The PDK used here is IHP SG13G2 with a modified .lib file: the timing, capacitance and power values were changed, while the .lef, .gds and wire RC files are unchanged. All results below are for the modified .lib, and differ from what the original PDK gives.

--- src/rtl/task_pkg.sv ---
// Shared definitions for the task issuer: default configuration,
// derived widths for that configuration, and the command op encoding.
package task_pkg;

    // Width of an index into n items; never narrower than one bit.
    function automatic int unsigned id_width(input int unsigned n);
        return (n > 1) ? $clog2(n) : 1;
    endfunction

    localparam int unsigned PTW_DEF      = 16;
    localparam int unsigned MTW_DEF      = 0;
    localparam int unsigned TREE_NUM_DEF = 4;
    localparam int unsigned TREE_CAP_DEF = 15;
    localparam int unsigned POP_LAT_DEF  = 2;

    localparam int unsigned DW   = MTW_DEF + PTW_DEF;
    localparam int unsigned TIDW = id_width(TREE_NUM_DEF);
    localparam int unsigned CNTW = $clog2(TREE_NUM_DEF * TREE_CAP_DEF + 1);

    typedef enum logic {
        OP_POP  = 1'b0,
        OP_PUSH = 1'b1
    } cmd_op_e;

endpackage

--- src/rtl/pop_lat_pipe.sv ---
// Valid-only delay line tracking pops in flight inside the task generator.
// A bit entering at i_in appears on o_tap DEPTH cycles later.
module pop_lat_pipe #(
    parameter int unsigned DEPTH = 2
) (
    input  logic i_clk,
    input  logic i_arst,
    input  logic i_in,
    output logic o_tap,
    output logic o_busy
);

    logic [DEPTH-1:0] stage;

    // Shift the in-flight markers one stage per cycle; reset drops them all.
    always_ff @(posedge i_clk or posedge i_arst) begin
        if (i_arst) begin
            stage <= '0;
        end else begin
            stage <= (stage << 1) | DEPTH'(i_in);
        end
    end

    assign o_tap  = stage[DEPTH-1];
    assign o_busy = |stage;

endmodule

--- src/rtl/task_issuer.sv ---
// Task issuer: accepts push/pop commands, tracks per-tree occupancy and
// a global element count, and forwards strobes to the task generator.
// Handshake: a command transfers on a rising edge where i_cmd_valid and
// o_cmd_ready are both high; o_cmd_ready depends only on the generator's
// fifo-full backpressure, never on i_cmd_valid.
module task_issuer #(
    parameter int unsigned PTW      = task_pkg::PTW_DEF,
    parameter int unsigned MTW      = task_pkg::MTW_DEF,
    parameter int unsigned TREE_NUM = task_pkg::TREE_NUM_DEF,
    parameter int unsigned TREE_CAP = task_pkg::TREE_CAP_DEF,
    parameter int unsigned POP_LAT  = task_pkg::POP_LAT_DEF,
    parameter int unsigned CNTW     = $clog2(TREE_NUM * TREE_CAP + 1),
    localparam int unsigned DW      = MTW + PTW,
    localparam int unsigned TIDW    = task_pkg::id_width(TREE_NUM)
) (
    input  logic            i_clk,
    input  logic            i_arst,
    input  logic            i_cmd_valid,
    output logic            o_cmd_ready,
    input  logic            i_cmd_op,
    input  logic [TIDW-1:0] i_cmd_tree_id,
    input  logic [DW-1:0]   i_cmd_data,
    output logic            o_push,
    output logic [TIDW-1:0] o_push_tree_id,
    output logic [DW-1:0]   o_push_data,
    output logic            o_pop,
    input  logic [TIDW-1:0] i_pop_tree_id,
    input  logic [DW-1:0]   i_pop_data,
    input  logic            i_task_fifo_full,
    output logic            o_rsp_valid,
    output logic [TIDW-1:0] o_rsp_tree_id,
    output logic [DW-1:0]   o_rsp_data,
    output logic            o_err_push_full,
    output logic            o_err_pop_empty,
    output logic [CNTW-1:0] o_total_cnt,
    output logic            o_idle
);

    import task_pkg::OP_PUSH;

    localparam int unsigned OCCW = $clog2(TREE_CAP + 1);

    logic [OCCW-1:0]     occ [TREE_NUM];
    logic [CNTW-1:0]     total;
    logic                cmd_acc;
    logic                is_push;
    logic                is_pop;
    logic                push_ok;
    logic                pop_ok;
    logic [OCCW-1:0]     occ_sel;
    logic                tid_in_range;
    logic [TREE_NUM-1:0] occ_inc;
    logic [TREE_NUM-1:0] occ_dec;
    logic                pipe_tap;
    logic                pipe_busy;

    assign o_cmd_ready = ~i_task_fifo_full;
    assign cmd_acc     = i_cmd_valid & o_cmd_ready;
    assign is_push     = cmd_acc & (i_cmd_op == OP_PUSH);
    assign is_pop      = cmd_acc & (i_cmd_op != OP_PUSH);

    // Occupancy of the addressed tree; an id with no tree behind it counts as full.
    always_comb begin
        occ_sel      = '0;
        tid_in_range = 1'b0;
        for (int k = 0; k < TREE_NUM; k++) begin
            if (i_cmd_tree_id == TIDW'(k)) begin
                occ_sel      = occ[k];
                tid_in_range = 1'b1;
            end
        end
    end

    assign push_ok = is_push & tid_in_range & (occ_sel < OCCW'(TREE_CAP));
    assign pop_ok  = is_pop & (total != '0);

    // Per-tree up/down requests; a response never takes a tree below zero.
    always_comb begin
        occ_inc = '0;
        occ_dec = '0;
        for (int k = 0; k < TREE_NUM; k++) begin
            occ_inc[k] = push_ok & (i_cmd_tree_id == TIDW'(k));
            occ_dec[k] = pipe_tap & (i_pop_tree_id == TIDW'(k)) & (occ[k] != '0);
        end
    end

    // Per-tree occupancy: simultaneous push and response on one tree cancel out.
    always_ff @(posedge i_clk or posedge i_arst) begin
        if (i_arst) begin
            for (int k = 0; k < TREE_NUM; k++) begin
                occ[k] <= '0;
            end
        end else begin
            for (int k = 0; k < TREE_NUM; k++) begin
                occ[k] <= occ[k] + OCCW'(occ_inc[k]) - OCCW'(occ_dec[k]);
            end
        end
    end

    // Global count: pops are charged at issue time, so back-to-back pops see it drop.
    always_ff @(posedge i_clk or posedge i_arst) begin
        if (i_arst) begin
            total <= '0;
        end else if (push_ok) begin
            total <= total + CNTW'(1);
        end else if (pop_ok) begin
            total <= total - CNTW'(1);
        end
    end

    // Generator strobes and error pulses, one cycle after the accepting edge.
    always_ff @(posedge i_clk or posedge i_arst) begin
        if (i_arst) begin
            o_push          <= 1'b0;
            o_push_tree_id  <= '0;
            o_push_data     <= '0;
            o_pop           <= 1'b0;
            o_err_push_full <= 1'b0;
            o_err_pop_empty <= 1'b0;
        end else begin
            o_push          <= push_ok;
            o_pop           <= pop_ok;
            o_err_push_full <= is_push & ~push_ok;
            o_err_pop_empty <= is_pop & ~pop_ok;
            if (push_ok) begin
                o_push_tree_id <= i_cmd_tree_id;
                o_push_data    <= i_cmd_data;
            end
        end
    end

    pop_lat_pipe #(
        .DEPTH (POP_LAT)
    ) u_pop_lat_pipe (
        .i_clk  (i_clk),
        .i_arst (i_arst),
        .i_in   (o_pop),
        .o_tap  (pipe_tap),
        .o_busy (pipe_busy)
    );

    // Capture the generator's pop result on the cycle its latency expires.
    always_ff @(posedge i_clk or posedge i_arst) begin
        if (i_arst) begin
            o_rsp_valid   <= 1'b0;
            o_rsp_tree_id <= '0;
            o_rsp_data    <= '0;
        end else begin
            o_rsp_valid <= pipe_tap;
            if (pipe_tap) begin
                o_rsp_tree_id <= i_pop_tree_id;
                o_rsp_data    <= i_pop_data;
            end
        end
    end

    assign o_total_cnt = total;
    assign o_idle      = (total == '0) & ~o_pop & ~pipe_busy;

endmodule
--- config.mk ---
export PLATFORM = ihp-sg13g2
export DESIGN_NAME = task_issuer
export DESIGN_NICKNAME = d
export VERILOG_FILES = /design/src/rtl/task_pkg.sv /design/src/rtl/pop_lat_pipe.sv /design/src/rtl/task_issuer.sv
export SDC_FILE = /design/constraint.sdc
export NUM_CORES = 1
export LEC_CHECK = 0
export ABC_CLOCK_PERIOD_IN_PS = 1700
export BUFFER_PORTS_ARGS = -buffer_cell sg13g2_buf_2
export CORE_UTILIZATION = 51
export DETAILED_ROUTE_END_ITERATION = 7
export LIB_FILES = /design/modified/sg13g2_stdcell_typ_1p20V_25C.lib
export PLACE_DENSITY_LB_ADDON = 0.1
export SYNTH_ARGS = -nofsm -noshare
export SYNTH_HDL_FRONTEND = slang
export SYNTH_HIERARCHICAL = 1
export SYNTH_SLANG_ARGS = --single-unit
--- constraint.sdc ---
create_clock -name i_clk -period 1.7 [get_ports i_clk]
set_input_delay 0.34 -clock i_clk [delete_from_list [all_inputs] [get_ports i_clk]]
set_output_delay 0.34 -clock i_clk [all_outputs]
set_load 0.02 [all_outputs]
--- ihp-sg13g2_excerpts/config.mk ---
# Excerpt of ihp-sg13g2/config.mk
# The design's config.mk overrides what is set with ?=.
export DONT_USE_CELLS += \
sg13g2_lgcp_1 \
sg13g2_sighold \
sg13g2_slgcp_1 \
sg13g2_dfrbp_2
export IO_PLACER_V ?= Metal2
export IO_PLACER_H ?= Metal3
export MIN_ROUTING_LAYER    ?= Metal2
export MAX_ROUTING_LAYER    ?= Metal5
--- ihp-sg13g2_excerpts/tech.lef ---
# Excerpt of ihp-sg13g2/lef/sg13g2_tech.lef
LAYER Metal1
  TYPE ROUTING ;
  DIRECTION HORIZONTAL ;
  PITCH 0.42 ;
  WIDTH 0.16 ;
END Metal1
LAYER Metal2
  TYPE ROUTING ;
  DIRECTION VERTICAL ;
  PITCH 0.48 ;
  WIDTH 0.20 ;
END Metal2
LAYER Metal3
  TYPE ROUTING ;
  DIRECTION HORIZONTAL ;
  PITCH 0.42 ;
  WIDTH 0.20 ;
END Metal3
LAYER Metal4
  TYPE ROUTING ;
  DIRECTION VERTICAL ;
  PITCH 0.48 ;
  WIDTH 0.20 ;
END Metal4
LAYER Metal5
  TYPE ROUTING ;
  DIRECTION HORIZONTAL ;
  PITCH 0.42 ;
  WIDTH 0.20 ;
END Metal5
# Excerpt of ihp-sg13g2/lef/sg13g2_stdcell.lef
SITE CoreSite
  CLASS CORE ;
  SIZE 0.48 BY 3.78 ;
END CoreSite
--- ihp-sg13g2_excerpts/setRC.tcl ---
# Excerpt of ihp-sg13g2/setRC.tcl
# kohm/um and pF/um, for estimates until the routed wires are extracted.
set_layer_rc -layer Metal2 -resistance 2.53519E-03 -capacitance 1.69121E-04
set_layer_rc -layer Metal3 -resistance 1.54329E-03 -capacitance 1.82832E-04
set_layer_rc -layer Metal4 -resistance 6.31424E-04 -capacitance 1.66454E-04
set_layer_rc -layer Metal5 -resistance 6.84051E-04 -capacitance 8.57431E-05
set_wire_rc -signal -resistance 2.07259E-03 -capacitance 1.73072E-04
set_wire_rc -clock -resistance 2.48603E-03 -capacitance 1.44812E-04
--- ihp-sg13g2_excerpts/modified/cells.lib ---
/* Modified .lib (not the original IHP SG13G2 values) */
/* An excerpt, not the whole library; the values are the modified ones that the flow read. Cells:
   for some kinds of gate, the type with the most instances after synthesis of run 1. Some cells of
   the worst setup path after synthesis of run 1 are included. Some of that path's arcs have their
   delay table, with only the index points near the path's slews and loads. Where several tables fit
   an arc's edges, the slowest sets its delay; tables that set no delay on this path are left out.
   The other tables are samples, cut to their first index points. Everything else is left out. */
/* /design/modified/sg13g2_stdcell_typ_1p20V_25C.lib (modified) */
library (sg13g2_stdcell_typ_1p20V_25C) {
  delay_model : table_lookup;
  capacitive_load_unit (1,pf);
  leakage_power_unit : "1pW";
  time_unit : "1ns";
  voltage_unit : "1V";
  nom_voltage : 1.2;
  power_lut_template (POWER_7x7ds1) {
    variable_1 : input_transition_time;
    variable_2 : total_output_net_capacitance;
  }
  lu_table_template (TIMING_DELAY_7x7ds1) {
    variable_1 : input_net_transition;
    variable_2 : total_output_net_capacitance;
  }
  power_lut_template (passive_POWER_7x1ds1) {
    variable_1 : input_transition_time;
  }
  cell (sg13g2_a21oi_1) {
    area : 9.072;
    cell_leakage_power : 133.938;
    pin (Y) {
      direction : "output";
      function : "!((A1*A2)+B1)";
    }
    pin (A1) {
      direction : "input";
      capacitance : 0.00256183;
    }
    pin (A2) {
      direction : "input";
      capacitance : 0.00259207;
    }
    pin (B1) {
      direction : "input";
      capacitance : 0.00244655;
    }
  }
  cell (sg13g2_a22oi_1) {
    area : 10.8486;
    pin (Y) {
      direction : "output";
      function : "!((A1*A2)+(B1*B2))";
      timing () {
        related_pin : "B1";
        timing_sense : negative_unate;
        timing_type : combinational;
        when : "(A1 * !A2)";
        cell_rise (TIMING_DELAY_7x7ds1) {
          index_1 ("0.0186, 0.0966");
          index_2 ("0.001, 0.0234");
          values ( \
            "0.0615732, 0.204428", \
            "0.0946011, 0.243245" \
          );
        }
      }
    }
    pin (A1) {
      direction : "input";
      capacitance : 0.00263807;
    }
    pin (A2) {
      direction : "input";
      capacitance : 0.00263134;
    }
    pin (B1) {
      direction : "input";
      capacitance : 0.00258219;
    }
    pin (B2) {
      direction : "input";
      capacitance : 0.00256308;
    }
  }
  cell (sg13g2_and2_1) {
    area : 9.072;
    cell_leakage_power : 104.584;
    pin (X) {
      direction : "output";
      function : "(A*B)";
    }
    pin (A) {
      direction : "input";
      capacitance : 0.00251713;
    }
    pin (B) {
      direction : "input";
      capacitance : 0.00251076;
    }
  }
  cell (sg13g2_and4_1) {
    area : 14.5152;
    pin (X) {
      direction : "output";
      function : "(A*B*C*D)";
      timing () {
        related_pin : "B";
        timing_sense : positive_unate;
        timing_type : combinational;
        cell_fall (TIMING_DELAY_7x7ds1) {
          index_1 ("0.0186, 0.0966");
          index_2 ("0.001, 0.0234");
          values ( \
            "0.0621243, 0.114034", \
            "0.0958779, 0.148706" \
          );
        }
      }
    }
    pin (A) {
      direction : "input";
      capacitance : 0.00234607;
    }
    pin (B) {
      direction : "input";
      capacitance : 0.00247083;
    }
    pin (C) {
      direction : "input";
      capacitance : 0.00246628;
    }
    pin (D) {
      direction : "input";
      capacitance : 0.00247416;
    }
  }
  cell (sg13g2_buf_1) {
    area : 7.2576;
    cell_leakage_power : 60.6744;
    pin (X) {
      direction : "output";
      function : "A";
    }
    pin (A) {
      direction : "input";
      capacitance : 0.00226339;
    }
  }
  cell (sg13g2_buf_8) {
    area : 23.5872;
    pin (X) {
      direction : "output";
      function : "A";
      timing () {
        related_pin : "A";
        timing_sense : positive_unate;
        timing_type : combinational;
        cell_rise (TIMING_DELAY_7x7ds1) {
          index_1 ("0.0186, 0.0966");
          index_2 ("0.001, 0.1872");
          values ( \
            "0.0486072, 0.111979", \
            "0.0815003, 0.145895" \
          );
        }
      }
    }
    pin (A) {
      direction : "input";
      capacitance : 0.00856578;
    }
  }
  cell (sg13g2_dfrbpq_1) {
    area : 48.9888;
    cell_leakage_power : 301.204;
    pin (Q) {
      direction : "output";
      function : "IQ";
      timing () {
        related_pin : "CLK";
        timing_sense : non_unate;
        timing_type : rising_edge;
        cell_rise (TIMING_DELAY_7x7ds1) {
          index_1 ("0.0186, 0.0966, 0.174");
          index_2 ("0.001, 0.0234, 0.039");
          values ( \
            "0.115671, 0.163951, 0.196005", \
            "0.143473, 0.192179, 0.224319", \
            "0.162468, 0.211085, 0.243217" \
          );
        }
      }
    }
    pin (CLK) {
      direction : "input";
      capacitance : 0.00274198;
      internal_power () {
        rise_power (passive_POWER_7x1ds1) {
          index_1 ("0.0186, 0.0966");
          values ( \
            "0.00872697, 0.0084218" \
          );
        }
      }
    }
    pin (D) {
      direction : "input";
      capacitance : 0.00140542;
    }
    pin (RESET_B) {
      direction : "input";
      capacitance : 0.00503579;
    }
    ff (IQ,IQN) {
      clear : "RESET_B'";
      clocked_on : "CLK";
      next_state : "D";
    }
  }
  cell (sg13g2_inv_1) {
    area : 5.4432;
    cell_leakage_power : 44.7323;
    pin (Y) {
      direction : "output";
      function : "!(A)";
    }
    pin (A) {
      direction : "input";
      capacitance : 0.00349829;
    }
  }
  cell (sg13g2_inv_4) {
    area : 10.8864;
    pin (Y) {
      direction : "output";
      function : "!(A)";
      timing () {
        related_pin : "A";
        timing_sense : negative_unate;
        timing_type : combinational;
        cell_rise (TIMING_DELAY_7x7ds1) {
          index_1 ("0.174, 0.3294");
          index_2 ("0.001, 0.0936");
          values ( \
            "0.0398694, 0.168357", \
            "0.0482522, 0.222803" \
          );
        }
      }
    }
    pin (A) {
      direction : "input";
      capacitance : 0.0136897;
    }
  }
  cell (sg13g2_mux2_1) {
    area : 18.144;
    cell_leakage_power : 157.657;
    pin (X) {
      direction : "output";
      function : "(!S*A0)+(S*A1)";
      internal_power () {
        related_pin : "S";
        rise_power (POWER_7x7ds1) {
          index_1 ("0.0186, 0.0966, 0.174");
          index_2 ("0.001, 0.0234, 0.039");
          values ( \
            "0.00789679, 0.00822791, 0.00825184", \
            "0.00781732, 0.00813166, 0.00818246", \
            "0.00779018, 0.00804292, 0.00809651" \
          );
        }
      }
    }
    pin (A0) {
      direction : "input";
      capacitance : 0.00247469;
    }
    pin (A1) {
      direction : "input";
      capacitance : 0.0025673;
    }
    pin (S) {
      direction : "input";
      capacitance : 0.00449478;
    }
  }
  cell (sg13g2_mux2_2) {
    area : 19.9584;
    pin (X) {
      direction : "output";
      function : "(!S*A0)+(S*A1)";
      timing () {
        related_pin : "S";
        timing_sense : negative_unate;
        timing_type : combinational;
        when : "(A0 * !A1)";
        cell_fall (TIMING_DELAY_7x7ds1) {
          index_1 ("0.0186, 0.0966, 0.174");
          index_2 ("0.001, 0.0468");
          values ( \
            "0.156761, 0.233783", \
            "0.189451, 0.26672", \
            "0.210332, 0.28741" \
          );
        }
      }
    }
    pin (A0) {
      direction : "input";
      capacitance : 0.00246715;
    }
    pin (A1) {
      direction : "input";
      capacitance : 0.00255899;
    }
    pin (S) {
      direction : "input";
      capacitance : 0.00448754;
    }
  }
  cell (sg13g2_nand3_1) {
    area : 9.072;
    cell_leakage_power : 83.6974;
    pin (Y) {
      direction : "output";
      function : "!(A*B*C)";
      internal_power () {
        related_pin : "C";
        rise_power (POWER_7x7ds1) {
          index_1 ("0.0186, 0.0966, 0.174");
          index_2 ("0.001, 0.0234");
          values ( \
            "0.00160658, 0.00161472", \
            "0.00146154, 0.00154183", \
            "0.00150245, 0.0015033" \
          );
        }
      }
    }
    pin (A) {
      direction : "input";
      capacitance : 0.0025054;
    }
    pin (B) {
      direction : "input";
      capacitance : 0.00261826;
    }
    pin (C) {
      direction : "input";
      capacitance : 0.00259188;
    }
  }
  cell (sg13g2_nand4_1) {
    area : 10.8864;
    pin (Y) {
      direction : "output";
      function : "!(A*B*C*D)";
      timing () {
        related_pin : "D";
        timing_sense : negative_unate;
        timing_type : combinational;
        cell_fall (TIMING_DELAY_7x7ds1) {
          index_1 ("0.0966, 0.174");
          index_2 ("0.001, 0.0234");
          values ( \
            "0.0870352, 0.231988", \
            "0.1012, 0.250749" \
          );
        }
      }
    }
    pin (A) {
      direction : "input";
      capacitance : 0.0024978;
    }
    pin (B) {
      direction : "input";
      capacitance : 0.002619;
    }
    pin (C) {
      direction : "input";
      capacitance : 0.00263529;
    }
    pin (D) {
      direction : "input";
      capacitance : 0.00260943;
    }
  }
  cell (sg13g2_nor2_1) {
    area : 7.2576;
    cell_leakage_power : 97.0205;
    pin (Y) {
      direction : "output";
      function : "!(A+B)";
      timing () {
        related_pin : "A";
        timing_sense : negative_unate;
        timing_type : combinational;
        cell_rise (TIMING_DELAY_7x7ds1) {
          index_1 ("0.0186, 0.0966");
          index_2 ("0.001, 0.0234, 0.039");
          values ( \
            "0.0264272, 0.108938, 0.165498", \
            "0.0413347, 0.128545, 0.185296" \
          );
        }
      }
    }
    pin (A) {
      direction : "input";
      capacitance : 0.00261498;
    }
    pin (B) {
      direction : "input";
      capacitance : 0.00251039;
    }
  }
  cell (sg13g2_o21ai_1) {
    area : 9.072;
    cell_leakage_power : 79.7832;
    pin (Y) {
      direction : "output";
      function : "!((A1+A2)*B1)";
      timing () {
        related_pin : "A1";
        timing_sense : negative_unate;
        timing_type : combinational;
        cell_rise (TIMING_DELAY_7x7ds1) {
          index_1 ("0.0186, 0.0966");
          index_2 ("0.001, 0.0234, 0.039");
          values ( \
            "0.0481259, 0.161011, 0.238308", \
            "0.0686508, 0.184343, 0.261844" \
          );
        }
      }
    }
    pin (A1) {
      direction : "input";
      capacitance : 0.0030344;
    }
    pin (A2) {
      direction : "input";
      capacitance : 0.00300654;
    }
    pin (B1) {
      direction : "input";
      capacitance : 0.00288867;
    }
  }
  cell (sg13g2_or2_1) {
    area : 9.072;
    cell_leakage_power : 103.406;
    pin (X) {
      direction : "output";
      function : "(A+B)";
      timing () {
        related_pin : "A";
        timing_sense : positive_unate;
        timing_type : combinational;
        cell_rise (TIMING_DELAY_7x7ds1) {
          index_1 ("0.0186, 0.0966, 0.174");
          index_2 ("0.001, 0.0234");
          values ( \
            "0.0479117, 0.10399", \
            "0.0795008, 0.136024", \
            "0.0998725, 0.157134" \
          );
        }
      }
    }
    pin (A) {
      direction : "input";
      capacitance : 0.00212313;
    }
    pin (B) {
      direction : "input";
      capacitance : 0.00197552;
    }
  }
  cell (sg13g2_xnor2_1) {
    area : 14.5152;
    cell_leakage_power : 169.447;
    pin (Y) {
      direction : "output";
      function : "!(A^B)";
      timing () {
        related_pin : "A";
        timing_sense : non_unate;
        timing_type : combinational;
        cell_rise (TIMING_DELAY_7x7ds1) {
          index_1 ("0.0186, 0.0966, 0.174");
          index_2 ("0.001, 0.0234");
          values ( \
            "0.041341, 0.141675", \
            "0.0622727, 0.166123", \
            "0.0752759, 0.187239" \
          );
        }
      }
    }
    pin (A) {
      direction : "input";
      capacitance : 0.00494718;
    }
    pin (B) {
      direction : "input";
      capacitance : 0.00447771;
    }
  }
}
The following results are with the modified .lib, not the original.
# Yosys cells after proc, flatten, opt, wreduce, memory -nomap -nowiden
# Cells that the tools add are included.
# W data, S select, Z words.
totals:
  output_inout_bits: 49
  reg_bits: 65
  input_bits: 41
classes:
  n_reduce_logical: 10
  n_addsub: 10
  n_mux: 10
  n_bitwise: 29
  n_eq_ne: 6
  magnitude_cmp: 1
ops:
  columns: ["op", "n"]
  rows:
  - ["$and A1 B1 Y1", 22]
  - ["$add A4 B1 Y4", 4]
  - ["$mux W4", 4]
  - ["$reduce_bool A4 Y1", 4]
  - ["$sub A4 B1 Y4", 4]
  - ["$mux W6", 2]
  - ["$eq A2 B2 Y1 const B", 4]
  - ["$add A6 B1 Y6 const B", 1]
  - ["$logic_not A6 Y1", 1]
  - ["$not A1 Y1", 6]
  - ["$reduce_bool A6 Y1", 1]
  - ["$sub A6 B1 Y6 const B", 1]
  - ["$eq A2 B1 Y1 const B", 2]
  - ["$logic_not A2 Y1", 2]
  - ["$lt A4 B4 Y1 const B", 1]
  - ["$mux W1", 4]
  - ["$or A2 B1 Y2", 1]
  - ["$reduce_bool A2 Y1", 1]
  - ["$reduce_or A2 Y1", 1]

# Logic depth before layout (Yosys ltp)
# Gate-level depths: netlist of run 1.
depth:
  word_depth: 10
  depth_mapped: 7
  ltp_nobuf: 6

# By module
# The synthesis of run 1 kept the hierarchy.
by_module_without_submodules:
  columns: ["mod", "cells_per_inst", "area_each_um2", "seq_area_each_um2", "n_inst"]
  rows:
  - ["task_issuer", 253, 5317.9, 3086.3, 1]
  - ["pop_lat_pipe", 4, 112.5, 98.0, 1]

# Worst setup path before layout of run 1
# No wires, ideal clock.
synth_timing:
  path_type: "input to register"
  startpoint: "in i_cmd_tree_id[0]"
  endpoint: "reg o_push_data[10]"
  t_arrival_ps: 1081
  cell_stages: 6
  setup_slack_ps: 528
  required_time_ps: 1609
  cell_sequence: "and4_1 > a22oi_1 > nand4_1 > inv_4 > buf_8 > mux2_2"
synth_via:
  elab_chain_cells: 7
synth_lines:
  columns: ["element", "line", "rtl"]
  rows:
  - ["from (decl)", "task_issuer.sv:21", "input logic [TIDW-1:0] i_cmd_tree_id,"]
  - ["$logic_not A2 Y1", "task_issuer.sv:67", "if (i_cmd_tree_id == TIDW'(k)) begin"]
  - ["$mux W4 / $mux W1 (equally long branches) (4 in series)", "task_issuer.sv:67", null]
  - ["$lt A4 B4 Y1 / $and A1 B1 Y1 (equally long branches)", "task_issuer.sv:74", "assign push_ok = is_push & tid_in_range & (occ_sel < OCCW'(TREE_CAP));"]
  - ["$and A1 B1 Y1 (*)", "task_issuer.sv:74", null]
  - ["to (signal assigned)", "task_issuer.sv:127", "o_push_data <= i_cmd_data;"]
  - ["to (decl)", "task_issuer.sv:25", "output logic [DW-1:0] o_push_data,"]
# Every way passes the cells marked *; elsewhere a longest branch is shown, timed or not.
# A chain may end at the register's enable or synchronous reset.

# Final worst setup path of run 1
layout_timing:
  startpoint: "reg occ[9] (netlist name)"
  endpoint: "reg o_push_data[15]"
layout_via:
  elab_chain_cells: 5
layout_lines:
  columns: ["element", "line", "rtl"]
  rows:
  - ["from (decl)", "task_issuer.sv:43", "logic [OCCW-1:0] occ [TREE_NUM];"]
  - ["from (signal, indexed assignment)", "task_issuer.sv:95", "occ[k] <= occ[k] + OCCW'(occ_inc[k]) - OCCW'(occ_dec[k]);"]
  - ["$mux W4 (3 in series)", "task_issuer.sv:67", null]
  - ["$lt A4 B4 Y1", "task_issuer.sv:74", null]
  - ["$and A1 B1 Y1", "task_issuer.sv:74", null]
# No other way between the ends.

# The excerpt's cells in the synthesized netlist of run 1
synth_cells_by_type:
  columns: ["cell_type", "n", "area_um2"]
  rows:
  - ["dfrbpq_1", 65, 3184.3]
  - ["mux2_1", 34, 616.9]
  - ["inv_1", 17, 92.5]
  - ["nand3_1", 13, 117.9]
  - ["and2_1", 11, 99.8]
  - ["nor2_1", 10, 72.6]
  - ["xnor2_1", 8, 116.1]
  - ["mux2_2", 7, 139.7]
  - ["nand4_1", 6, 65.3]
  - ["o21ai_1", 6, 54.4]
  - ["or2_1", 6, 54.4]
  - ["a21oi_1", 5, 45.4]
  - ["a22oi_1", 4, 43.4]
  - ["buf_1", 4, 29.0]
  - ["buf_8", 2, 47.2]
  - ["and4_1", 2, 29.0]
  - ["inv_4", 1, 10.9]
  - ["types not in the excerpt (13)", 56, 611.5]
  - ["all cells", 257, 5430.3]

# Slew, load and delay along the worst setup path after synthesis of run 1
# No wires, ideal clock.
synth_launch:
  path_type: "input to register"
  port_arrival_ns: 0.3400
synth_path_arcs:
  columns: ["cell_type", "pins", "edges", "in_slew_ns", "output_load_pF", "arc_delay_ns"]
  rows:
  - ["and4_1", "B -> X", "fall -> fall", 0.0000, 0.0050, 0.0633]
  - ["a22oi_1", "B1 -> Y", "fall -> rise", 0.0273, 0.0135, 0.1456]
  - ["nand4_1", "D -> Y", "rise -> fall", 0.1641, 0.0170, 0.2057]
  - ["inv_4", "A -> Y", "fall -> rise", 0.1771, 0.0297, 0.0801]
  - ["buf_8", "A -> X", "rise -> rise", 0.0661, 0.0434, 0.0832]
  - ["mux2_2", "S -> X", "rise -> fall", 0.0320, 0.0014, 0.1631]
synth_path_end:
  t_arrival_ns: 1.0810
  required_time_ns: 1.6091
  setup_slack_ns: 0.5282

The following results are with the modified .lib, not the original.
==> flow_summary.toml, run 1 <==
[cts]
cts_inserted_buffers = 17
cts_repair_resize_count = 0
cts-root-buf = "buf_4"
tritoncts = "built"
hold_buffers = 0
cts-htree-levels = 4
postCtsSetupRepairBufs = 0
clock_latency_ns = 0.29
clk_pin_slew_ns = 0.03
clk_path_buf_depth = 2
clkSinkCount = 65

[critical_path]
worstPathArrival_ns = 1.42
worst_setup_path_end_kind = "register"
worstPathRequired_ns = 1.90
critical_path.startpoint_type = "register"
path_max_fanout = 8
setup.worst_path.class = "register to register"

[yosys]
synthesis.instances = 257
synth_area_leaders = "dfrbpq_1, mux2_1, mux2_2"
ys.flop_type = "dfrbpq_1"
ys_seq_elements = 65
synth.yosys.warnings = 4
yosysSeqAreaShare = 0.586
syn_area_per_cell_um2 = 21.1
synth_top_cell_area_share = 0.586
mappedNetlistArea_um2 = 5430
netlist.top_cell.by_area = "dfrbpq_1"
synth_commonest_cells = "dfrbpq_1, mux2_1, inv_1"
post-synth-top-count-cell = "dfrbpq_1"
synthesis.nets = 298
synth.distinct_cells = 30

[place]
port_buffers = 89
gp_routability_congestion = 0.520
dp_hpwl_mm = 7.74
dp_worst_setup_slack_ns = 0.233

[global_routing]
grt_antenna_before_repair = 0
grt_usage = 0.0733
grt_first_pass_wirelength_mm = 15.5
pin_count_of_the_biggest_net_entering_global_routing = 17
first_global_vias = 2477
globalRouteOverflowTotal = 0

[detailed_routing]
detail-route-antenna-nets = 0
wl_per_cell_um = 25.2
routed-via-count = 2273
detailedRoute.firstIterationViolations = 89
routed_via_density = 5.77
remaining_drc_errors = 0
drt_pass1_iterations = 4
detail_route.wirelength_mm = 9.92

[sta]
timing.final.hold_violations = 0
timing.final.max_slew_violations = 0
highest_attainable_clock_frequency_mhz = 816
fin_crit_ns = 1.22
fanout_violations = 1
worst-slew-pin-transition_ns = 0.229
timing.slew.headroom = 0.909
setup_slack_ns = 0.475
clock-skew-final_ns = 0.00616
final.period_utilization = 0.721
tns_ns = 0
rsz_0062_raised_after_global_routing = "false"
setup_viol = 0

[die]
core_area_um2 = 10100
chipWidth_um = 138
placement_rows = 26
effective_utilization_at_floorplan = 0.538
tapcell.inserted = 0
dieHeight_um = 138
ioPinCount = 90
die_area_um2 = 19100

[layout]
area_growth_pct = 26.0
antenna_cells_inserted = 0
drive_gt1_frac = 0.327
layout.nets = 422

[power]
power_leakage_nw = 254
largest_voltage_drop_on_the_vdd_net_mv = 4.77
power-per-cell-area_nw_per_um2 = 620

[status]
run_status = "complete, but fails checks"
failed_checks = "fanout limit"

[hold_path]
worst_hold_path_type = "register to register"

[job]
cap_viol_max_count = 0
[through the flow]
step / cells / utilization / instance area [um2] / power (W) / hold WS, ns
floorplan: 257 / - / 5430 / 0.00275 / 0.140
global placement: 362 / 0.625 / 6310 / 0.00307 / 0.143
detailed placement: 362 / 0.625 / 6310 / 0.00309 / 0.147
CTS: 394 / 0.678 / 6840 / 0.00428 / 0.153
global route: 394 / 0.678 / 6840 / 0.00446 / 0.159
finish: 394 / 0.678 / 6840 / 0.00424 / 0.153
[cell families after synthesis]
| group | Yosys count | synth area share |
|---|---|---|
| compound gates | 21 | 0.0411 |
| xor+xnor | 15 | 0.0401 |
| buf+inv | 25 | 0.0358 |
| flops | 65 | 0.586 |
| mux | 41 | 0.139 |
| simple gates | 90 | 0.157 |
[worst max-delay path: stages, from the launching register on]
cell and delay (ns):
dfrbpq_1 0.16, and4_1 0.10, a22oi_1 0.20, nand4_1 0.22, inv_4 0.08, buf_1 0.17
mux2_2 0.21
[cell type report]
class | count | area, um2
Clock buffer | 32 | 528
Inverter | 18 | 103
Sequential cell | 65 | 3180
Fill cell | 470 | 3250
Timing Repair Buffer | 112 | 974
Multi-Input combinational cell | 167 | 2050
[sequential cells by signal, indices dropped and copies added, names as in the netlist, 2 cells and up]
register              cells
o_total_cnt               6
o_push_data              16
occ                      16
u_pop_lat_pipe/stage      2
o_rsp_data               16
o_push_tree_id            2
o_rsp_tree_id             2
[power by group]
group / internal, W / switching [W]
combinational: 0.000378 / 0.000431
clock: 0.000724 / 0.000444
sequential: 0.00205 / 0.000211
[cells in the final DEF, fill, tap and decap left out, drive strengths merged]
cell type and n:
a21o 4, a21oi 5, a221oi 2, a22oi 4, and2 11, and3 1
and4 2, buf 144, dfrbpq 65, inv 18, mux2 41, nand2 9
nand2b 3, nand3 13, nand3b 3, nand4 6, nor2 10, nor2b 5
nor3 9, nor4 7, o21ai 6, or2 6, or3 2, or4 3
xnor2 8, xor2 7
[final timing paths]
path	slack [ns]	endpoint	depth (start not counted)	startpoint
min in group asynchronous	0.25	u_pop_lat_pipe/stage[0]	2	i_arst
max in group asynchronous	0.93	occ[4]	4	i_arst
worst min-delay path	0.15	u_pop_lat_pipe/stage[1]	0	u_pop_lat_pipe/stage[0]
worst max register to register	0.48	o_push_data[15]	6	occ[9]
worst max-delay path	0.48	o_push_data[15]	6	occ[9]
worst min register to register	0.15	u_pop_lat_pipe/stage[1]	0	u_pop_lat_pipe/stage[0]
[per-layer routing]
layer	wire [um]	GRT usage
Metal5	0	0
Metal3	4620	0.120
Metal4	114	0
Metal2	5180	0.180
No activity file was read; power rests on OpenSTA's default activity.
==> run 2, diff against run 1 <==
--- a/config.mk
+++ b/config.mk
@@ -5,7 +5,8 @@
 export SDC_FILE = /design/constraint.sdc
 export NUM_CORES = 1
 export LEC_CHECK = 0
-export ABC_CLOCK_PERIOD_IN_PS = 1700
+export ABC_AREA = 1
+export ABC_CLOCK_PERIOD_IN_PS = 1300
 export BUFFER_PORTS_ARGS = -buffer_cell sg13g2_buf_2
 export CORE_UTILIZATION = 51
 export DETAILED_ROUTE_END_ITERATION = 7
==> constraint.sdc (replaced) <==
create_clock -name i_clk -period 1.3 [get_ports i_clk]
set_input_delay 0.26 -clock i_clk [delete_from_list [all_inputs] [get_ports i_clk]]
set_output_delay 0.26 -clock i_clk [all_outputs]
set_load 0.02 [all_outputs]
The following results are with the modified .lib, not the original.
==> flow_summary.toml, run 2 <==
[status]
run_status = "complete, but fails checks"
failed_checks = "fanout limit"

[detailed_routing]
metal3_length_mm = 4.53
drt_pass1_iterations = 4
detail_route.wirelength_mm = 10.2
wl_metal2_mm = 5.56
detail-route-antenna-nets = 0
remaining_drc_errors = 0
metal4WireLength_um = 127
routed_via_density = 5.36
detailedRoute.firstIterationViolations = 148
wl_per_cell_um = 22.8
routed-via-count = 2403

[critical_path]
path_cells = "nor4_1 -> nand3_1 -> nor3_1 -> buf_2"
worstPathRequired_ns = 1.04
crit_path_max_incr_delay_ns = 0.15
worstPathArrival_ns = 0.81
crit_end = "o_idle"
worst_setup_path_end_kind = "output port"
setup.worst_path.class = "register to output port"
path_max_fanout = 5
timing.critical_path.slowest_stage_cell = "dfrbpq_1"
regToRegEndpoint = "o_total_cnt[5]"
regToRegStartpoint = "occ[9]"
crit_path_launch = "o_total_cnt[2]"
setup.reg_to_reg.worst_slack_ns = 0.27
timing.reg2reg.worst_path_depth = 13
critical_path.startpoint_type = "register"

[place]
dp_worst_setup_slack_ns = 0.0494
dp_hpwl_mm = 8.05
gp_routability_congestion = 0.465
port_buffers = 89
place.detailed.instances = 416

[yosys]
netlist.top_cell.by_area = "dfrbpq_1"
ys.flop_type = "dfrbpq_1"
syn_area_per_cell_um2 = 18.4
synthesis.nets = 354
synth_top_cell_area_share = 0.553
synth_commonest_cells = "dfrbpq_1, nor2_1, inv_1, mux2_1, nand2_1"
post-synth-top-count-cell = "dfrbpq_1"
mappedNetlistArea_um2 = 5750
synth.distinct_cells = 25
synth.yosys.warnings = 4
ys_seq_elements = 65
synthesis.instances = 313
synth_area_leaders = "dfrbpq_1, mux2_1, xnor2_1"
yosysSeqAreaShare = 0.553

[power]
power_leakage_nw = 281
power-per-cell-area_nw_per_um2 = 860
largest_voltage_drop_on_the_vdd_net_mv = 8.73

[die]
ioPinCount = 90
chipWidth_um = 141
tapcell.inserted = 0
dieHeight_um = 141
placement_rows = 27
effective_utilization_at_floorplan = 0.534
die_area_um2 = 19900
core_area_um2 = 10800

[layout]
layout.cells.most_common = "buf_2"
nFillCells = 528
top_regs = "o_push_data x16, o_rsp_data x16, occ x16"
leading_cell_types_in_the_layout_fill_and_taps_excluded = "buf_2, dfrbpq_1, nor2_1"
layout.nets = 476
antenna_cells_inserted = 0
fin_util = 0.665
final_cell_count_no_fill = 448
drive_gt1_frac = 0.337
area_growth_pct = 24.6

[sta]
timing.final.hold_violations = 0
final.period_utilization = 0.821
setup_slack_ns = 0.232
rsz_0062_raised_after_global_routing = "false"
fanout_violations = 1
fin_crit_ns = 1.07
clock-skew-final_ns = 0.00374
timing.final.max_slew_violations = 0
worst-slew-pin-transition_ns = 0.205
setup_viol = 0
timing.slew.headroom = 0.918
tns_ns = 0
highest_attainable_clock_frequency_mhz = 937

[global_routing]
globalRouteOverflowTotal = 0
grt_first_pass_wirelength_mm = 16.2
grt_antenna_before_repair = 0
grt_usage = 0.0730
pin_count_of_the_biggest_net_entering_global_routing = 17
first_global_vias = 2561

[cts]
cts-root-buf = "buf_4"
cts_inserted_buffers = 17
tritoncts = "built"
cts_repair_resize_count = 0
clkSinkCount = 65
postCtsSetupRepairBufs = 0
clock_latency_ns = 0.28
clk_path_buf_depth = 2
hold_buffers = 0
cts-htree-levels = 4
clk_pin_slew_ns = 0.03

[hold_path]
hold_depth = 2
worst_hold_path_type = "primary input to register"

[job]
cap_viol_max_count = 0
-- run 2: metrics by stage --
stage / hold slack [ns] / power, W / instance area, um2
6_report: 0.0769 / 0.00617 / 7170
3_3_place_gp: 0.148 / 0.00463 / 6640
4_1_cts: 0.0607 / 0.00622 / 7170
2_1_floorplan: 0.146 / 0.00411 / 5760
3_5_place_dp: 0.153 / 0.00465 / 6640
5_1_grt: 0.0574 / 0.00654 / 7170
-- run 2: per-layer routing --
layer / track usage / part of all wire
Metal3: 0.115 / 0.44
Metal2: 0.185 / 0.54
Metal5: 0 / 0
Metal4: 0 / 0.012
-- run 2: where the power goes --
part	switching (W)	internal, W
Combinational	0.000840	0.000709
Clock	0.000590	0.000947
Sequential	0.000291	0.00279
Total	0.00172	0.00444
-- run 2: worst min path at each step --
stage	start	endpoint	slack, ns
finish	i_cmd_op	o_err_pop_empty	0.08
global route	i_cmd_op	o_err_pop_empty	0.06
CTS	i_cmd_op	o_err_pop_empty	0.06
detailed placement	u_pop_lat_pipe/stage[0]	u_pop_lat_pipe/stage[1]	0.15
floorplan	u_pop_lat_pipe/stage[0]	u_pop_lat_pipe/stage[1]	0.15
global placement	u_pop_lat_pipe/stage[0]	u_pop_lat_pipe/stage[1]	0.15
-- run 2: logic make-up after synthesis --
kind of cell / synth area share
XOR/XNOR: 0.0732
flip-flops: 0.553
multiplexers: 0.101
AND/OR/NAND/NOR: 0.191
buffers and inverters: 0.0498
AO/OA/AOI/OAI: 0.0315
-- run 2: final cells by class --
type / instances / area (um2) / area share
Sequential cell: 65 / 3180 / 0.444
Multi-Input combinational cell: 208 / 2280 / 0.318
Clock buffer: 32 / 528 / 0.0737
Inverter: 35 / 205 / 0.0286
Timing Repair Buffer: 108 / 969 / 0.135
-- run 2: critical path: cells and delay by family (launching register included) --
family	cells	cell delay, ns
DFF	1	0.15
and+or+nand+nor	3	0.28
buffers and inverters	1	0.10
==> run 3, diff against run 2 <==
--- a/config.mk
+++ b/config.mk
@@ -6,7 +6,7 @@
 export NUM_CORES = 1
 export LEC_CHECK = 0
 export ABC_AREA = 1
-export ABC_CLOCK_PERIOD_IN_PS = 1300
+export ABC_CLOCK_PERIOD_IN_PS = 1000
 export BUFFER_PORTS_ARGS = -buffer_cell sg13g2_buf_2
 export CORE_UTILIZATION = 51
 export DETAILED_ROUTE_END_ITERATION = 7
==> constraint.sdc (replaced) <==
create_clock -name i_clk -period 1 [get_ports i_clk]
set_input_delay 0.2 -clock i_clk [delete_from_list [all_inputs] [get_ports i_clk]]
set_output_delay 0.2 -clock i_clk [all_outputs]
set_load 0.02 [all_outputs]
The following results are with the modified .lib, not the original.
==> flow_summary.toml, run 3 (same netlist as run 2, synthesis figures left out) <==
[hold_path]
worst_hold_path_type = "primary input to register"
hold_path_end = "o_err_pop_empty"
min-delay-start = "i_task_fifo_full"
hold_depth = 2

[sta]
timing.final.max_slew_violations = 0
timing.final.hold_violations = 0
worst_hold_slack_ns = 0.0211
rsz_0062_raised_after_global_routing = "true"
highest_attainable_clock_frequency_mhz = 1040
fin_crit_ns = 0.959
worst-slew-pin-transition_ns = 0.177
timing.slew.headroom = 0.929
fanout_violations = 1
final.period_utilization = 0.959
clock-skew-final_ns = 0.00330
setup_viol = 0

[status]
failed_checks = "fanout limit"
run_status = "complete, but fails checks"

[global_routing]
grt_first_pass_wirelength_mm = 16.7
first_global_vias = 2575
grt_antenna_before_repair = 0
pin_count_of_the_biggest_net_entering_global_routing = 17
globalRouteOverflowTotal = 0
grt_usage = 0.0757

[die]
ioPinCount = 90
tapcell.inserted = 0
effective_utilization_at_floorplan = 0.534
dieHeight_um = 141
core_area_um2 = 10800
die_area_um2 = 19900
chipWidth_um = 141
placement_rows = 27

[layout]
layout.nets = 528
leading_cell_types_in_the_layout_fill_and_taps_excluded = "buf_2, buf_1, dfrbpq_1"
drive_gt1_frac = 0.396
fin_util = 0.721
final_cell_count_no_fill = 500
layout.cells.most_common = "buf_2"
top_regs = "o_push_data x16, o_rsp_data x16, occ x16"
area_growth_pct = 35.0
antenna_cells_inserted = 0

[power]
largest_voltage_drop_on_the_vdd_net_mv = 9.38
power-per-cell-area_nw_per_um2 = 1080
report.power.total_w = 0.00838
power_leakage_nw = 235

[detailed_routing]
drt_pass1_iterations = 4
wl_metal2_mm = 6.26
routed-via-count = 2597
detail-route-antenna-nets = 0
metal4WireLength_um = 299
detailedRoute.firstIterationViolations = 125
wl_per_cell_um = 22.3
metal3_length_mm = 4.58
remaining_drc_errors = 0
detail_route.wirelength_mm = 11.1
routed_via_density = 5.19

[cts]
cts-root-buf = "buf_4"
cts-htree-levels = 4
cts_inserted_buffers = 17
tritoncts = "built"
clk_pin_slew_ns = 0.03
clock_latency_ns = 0.28
clk_path_buf_depth = 2
clkSinkCount = 65

[job]
cap_viol_max_count = 0

[critical_path]
worst_setup_path_end_kind = "output port"
setup.worst_path.class = "register to output port"
critical_path.startpoint_type = "register"
worstPathArrival_ns = 0.76
worstPathRequired_ns = 0.80
timing.reg2reg.worst_path_depth = 14
path_max_fanout = 2
setup.reg_to_reg.worst_slack_ns = 0.06
regToRegEndpoint = "occ[10]"
regToRegStartpoint = "occ[4]"

[place]
port_buffers = 89
gp_routability_congestion = 0.465
place.detailed.instances = 451
dp_hpwl_mm = 8.55
==> run 3: cell count changes in the layout (fill, tap and decap cells not counted), moves of 5 or more <==
cell	before	now
nor2_1	37	30
inv_1	31	20
dfrbpq_2	0	14
buf_8	17	22
dfrbpq_1	65	51
nor2_2	10	17
inv_2	2	12
buf_1	14	59
==> run 3: worst max path at each step <==
stage               cells past startpoint  slack (ns)  endpoint        startpoint
finish                                  4        0.04    o_idle    o_total_cnt[3]
global route                            4       -0.03    o_idle    o_total_cnt[2]
CTS                                     4       0.006    o_idle    o_total_cnt[2]
detailed placement                     16       -0.15   occ[10]  i_cmd_tree_id[0]
global placement                       16       -0.09    occ[6]  i_cmd_tree_id[0]
floorplan                              15        0.08   occ[14]  i_cmd_tree_id[0]
==> run 3: critical path, stage by stage, from the launching register on <==
cell and delay [ns]:
dfrbpq_2 0.14, nor4_2 0.08, nand3_1 0.11, nor3_2 0.07
buf_8 0.08
==> run 3: routing by layer <==
metal   track usage  share of wire  up-vias
Metal2        0.197           0.56     1128
Metal1            -              -     1420
Metal3        0.115           0.41       49
Metal4            0          0.027        0
Metal5            0              0        -
==> run 3: through the flow <==
stage / setup WS, ns / instance area, um2 / setup TNS, ns
floorplan: 0.0794 / 5760 / 0
global placement: -0.0901 / 6960 / -1.84
detailed placement: -0.148 / 6960 / -2.58
CTS: 0.00562 / 7510 / 0
global route: -0.0302 / 7770 / -0.0440
finish: 0.0412 / 7770 / 0
==> run 3: final cells by class <==
| class | instances | area (um2) |
|---|---|---|
| Fill cell | 506 | 3010 |
| Sequential cell | 65 | 3210 |
| Inverter | 35 | 229 |
| Timing Repair Buffer | 160 | 1440 |
| Clock buffer | 32 | 528 |
| Multi-Input combinational cell | 208 | 2360 |
==> run 3: power by group <==
part | internal [W] | switching [W]
combinational | 0.00109 | 0.00126
sequential | 0.00366 | 0.000378
clock | 0.00123 | 0.000760
==> run 3: repair_timing <==
item | in CTS | in global routing
setup buffers | 1 | 15
pin swaps | 0 | 4
gates resized for setup | 3 | 40
hold buffers | 0 | 1
setup endpoints to repair | 3 | 24
hold endpoints to repair | 0 | 1
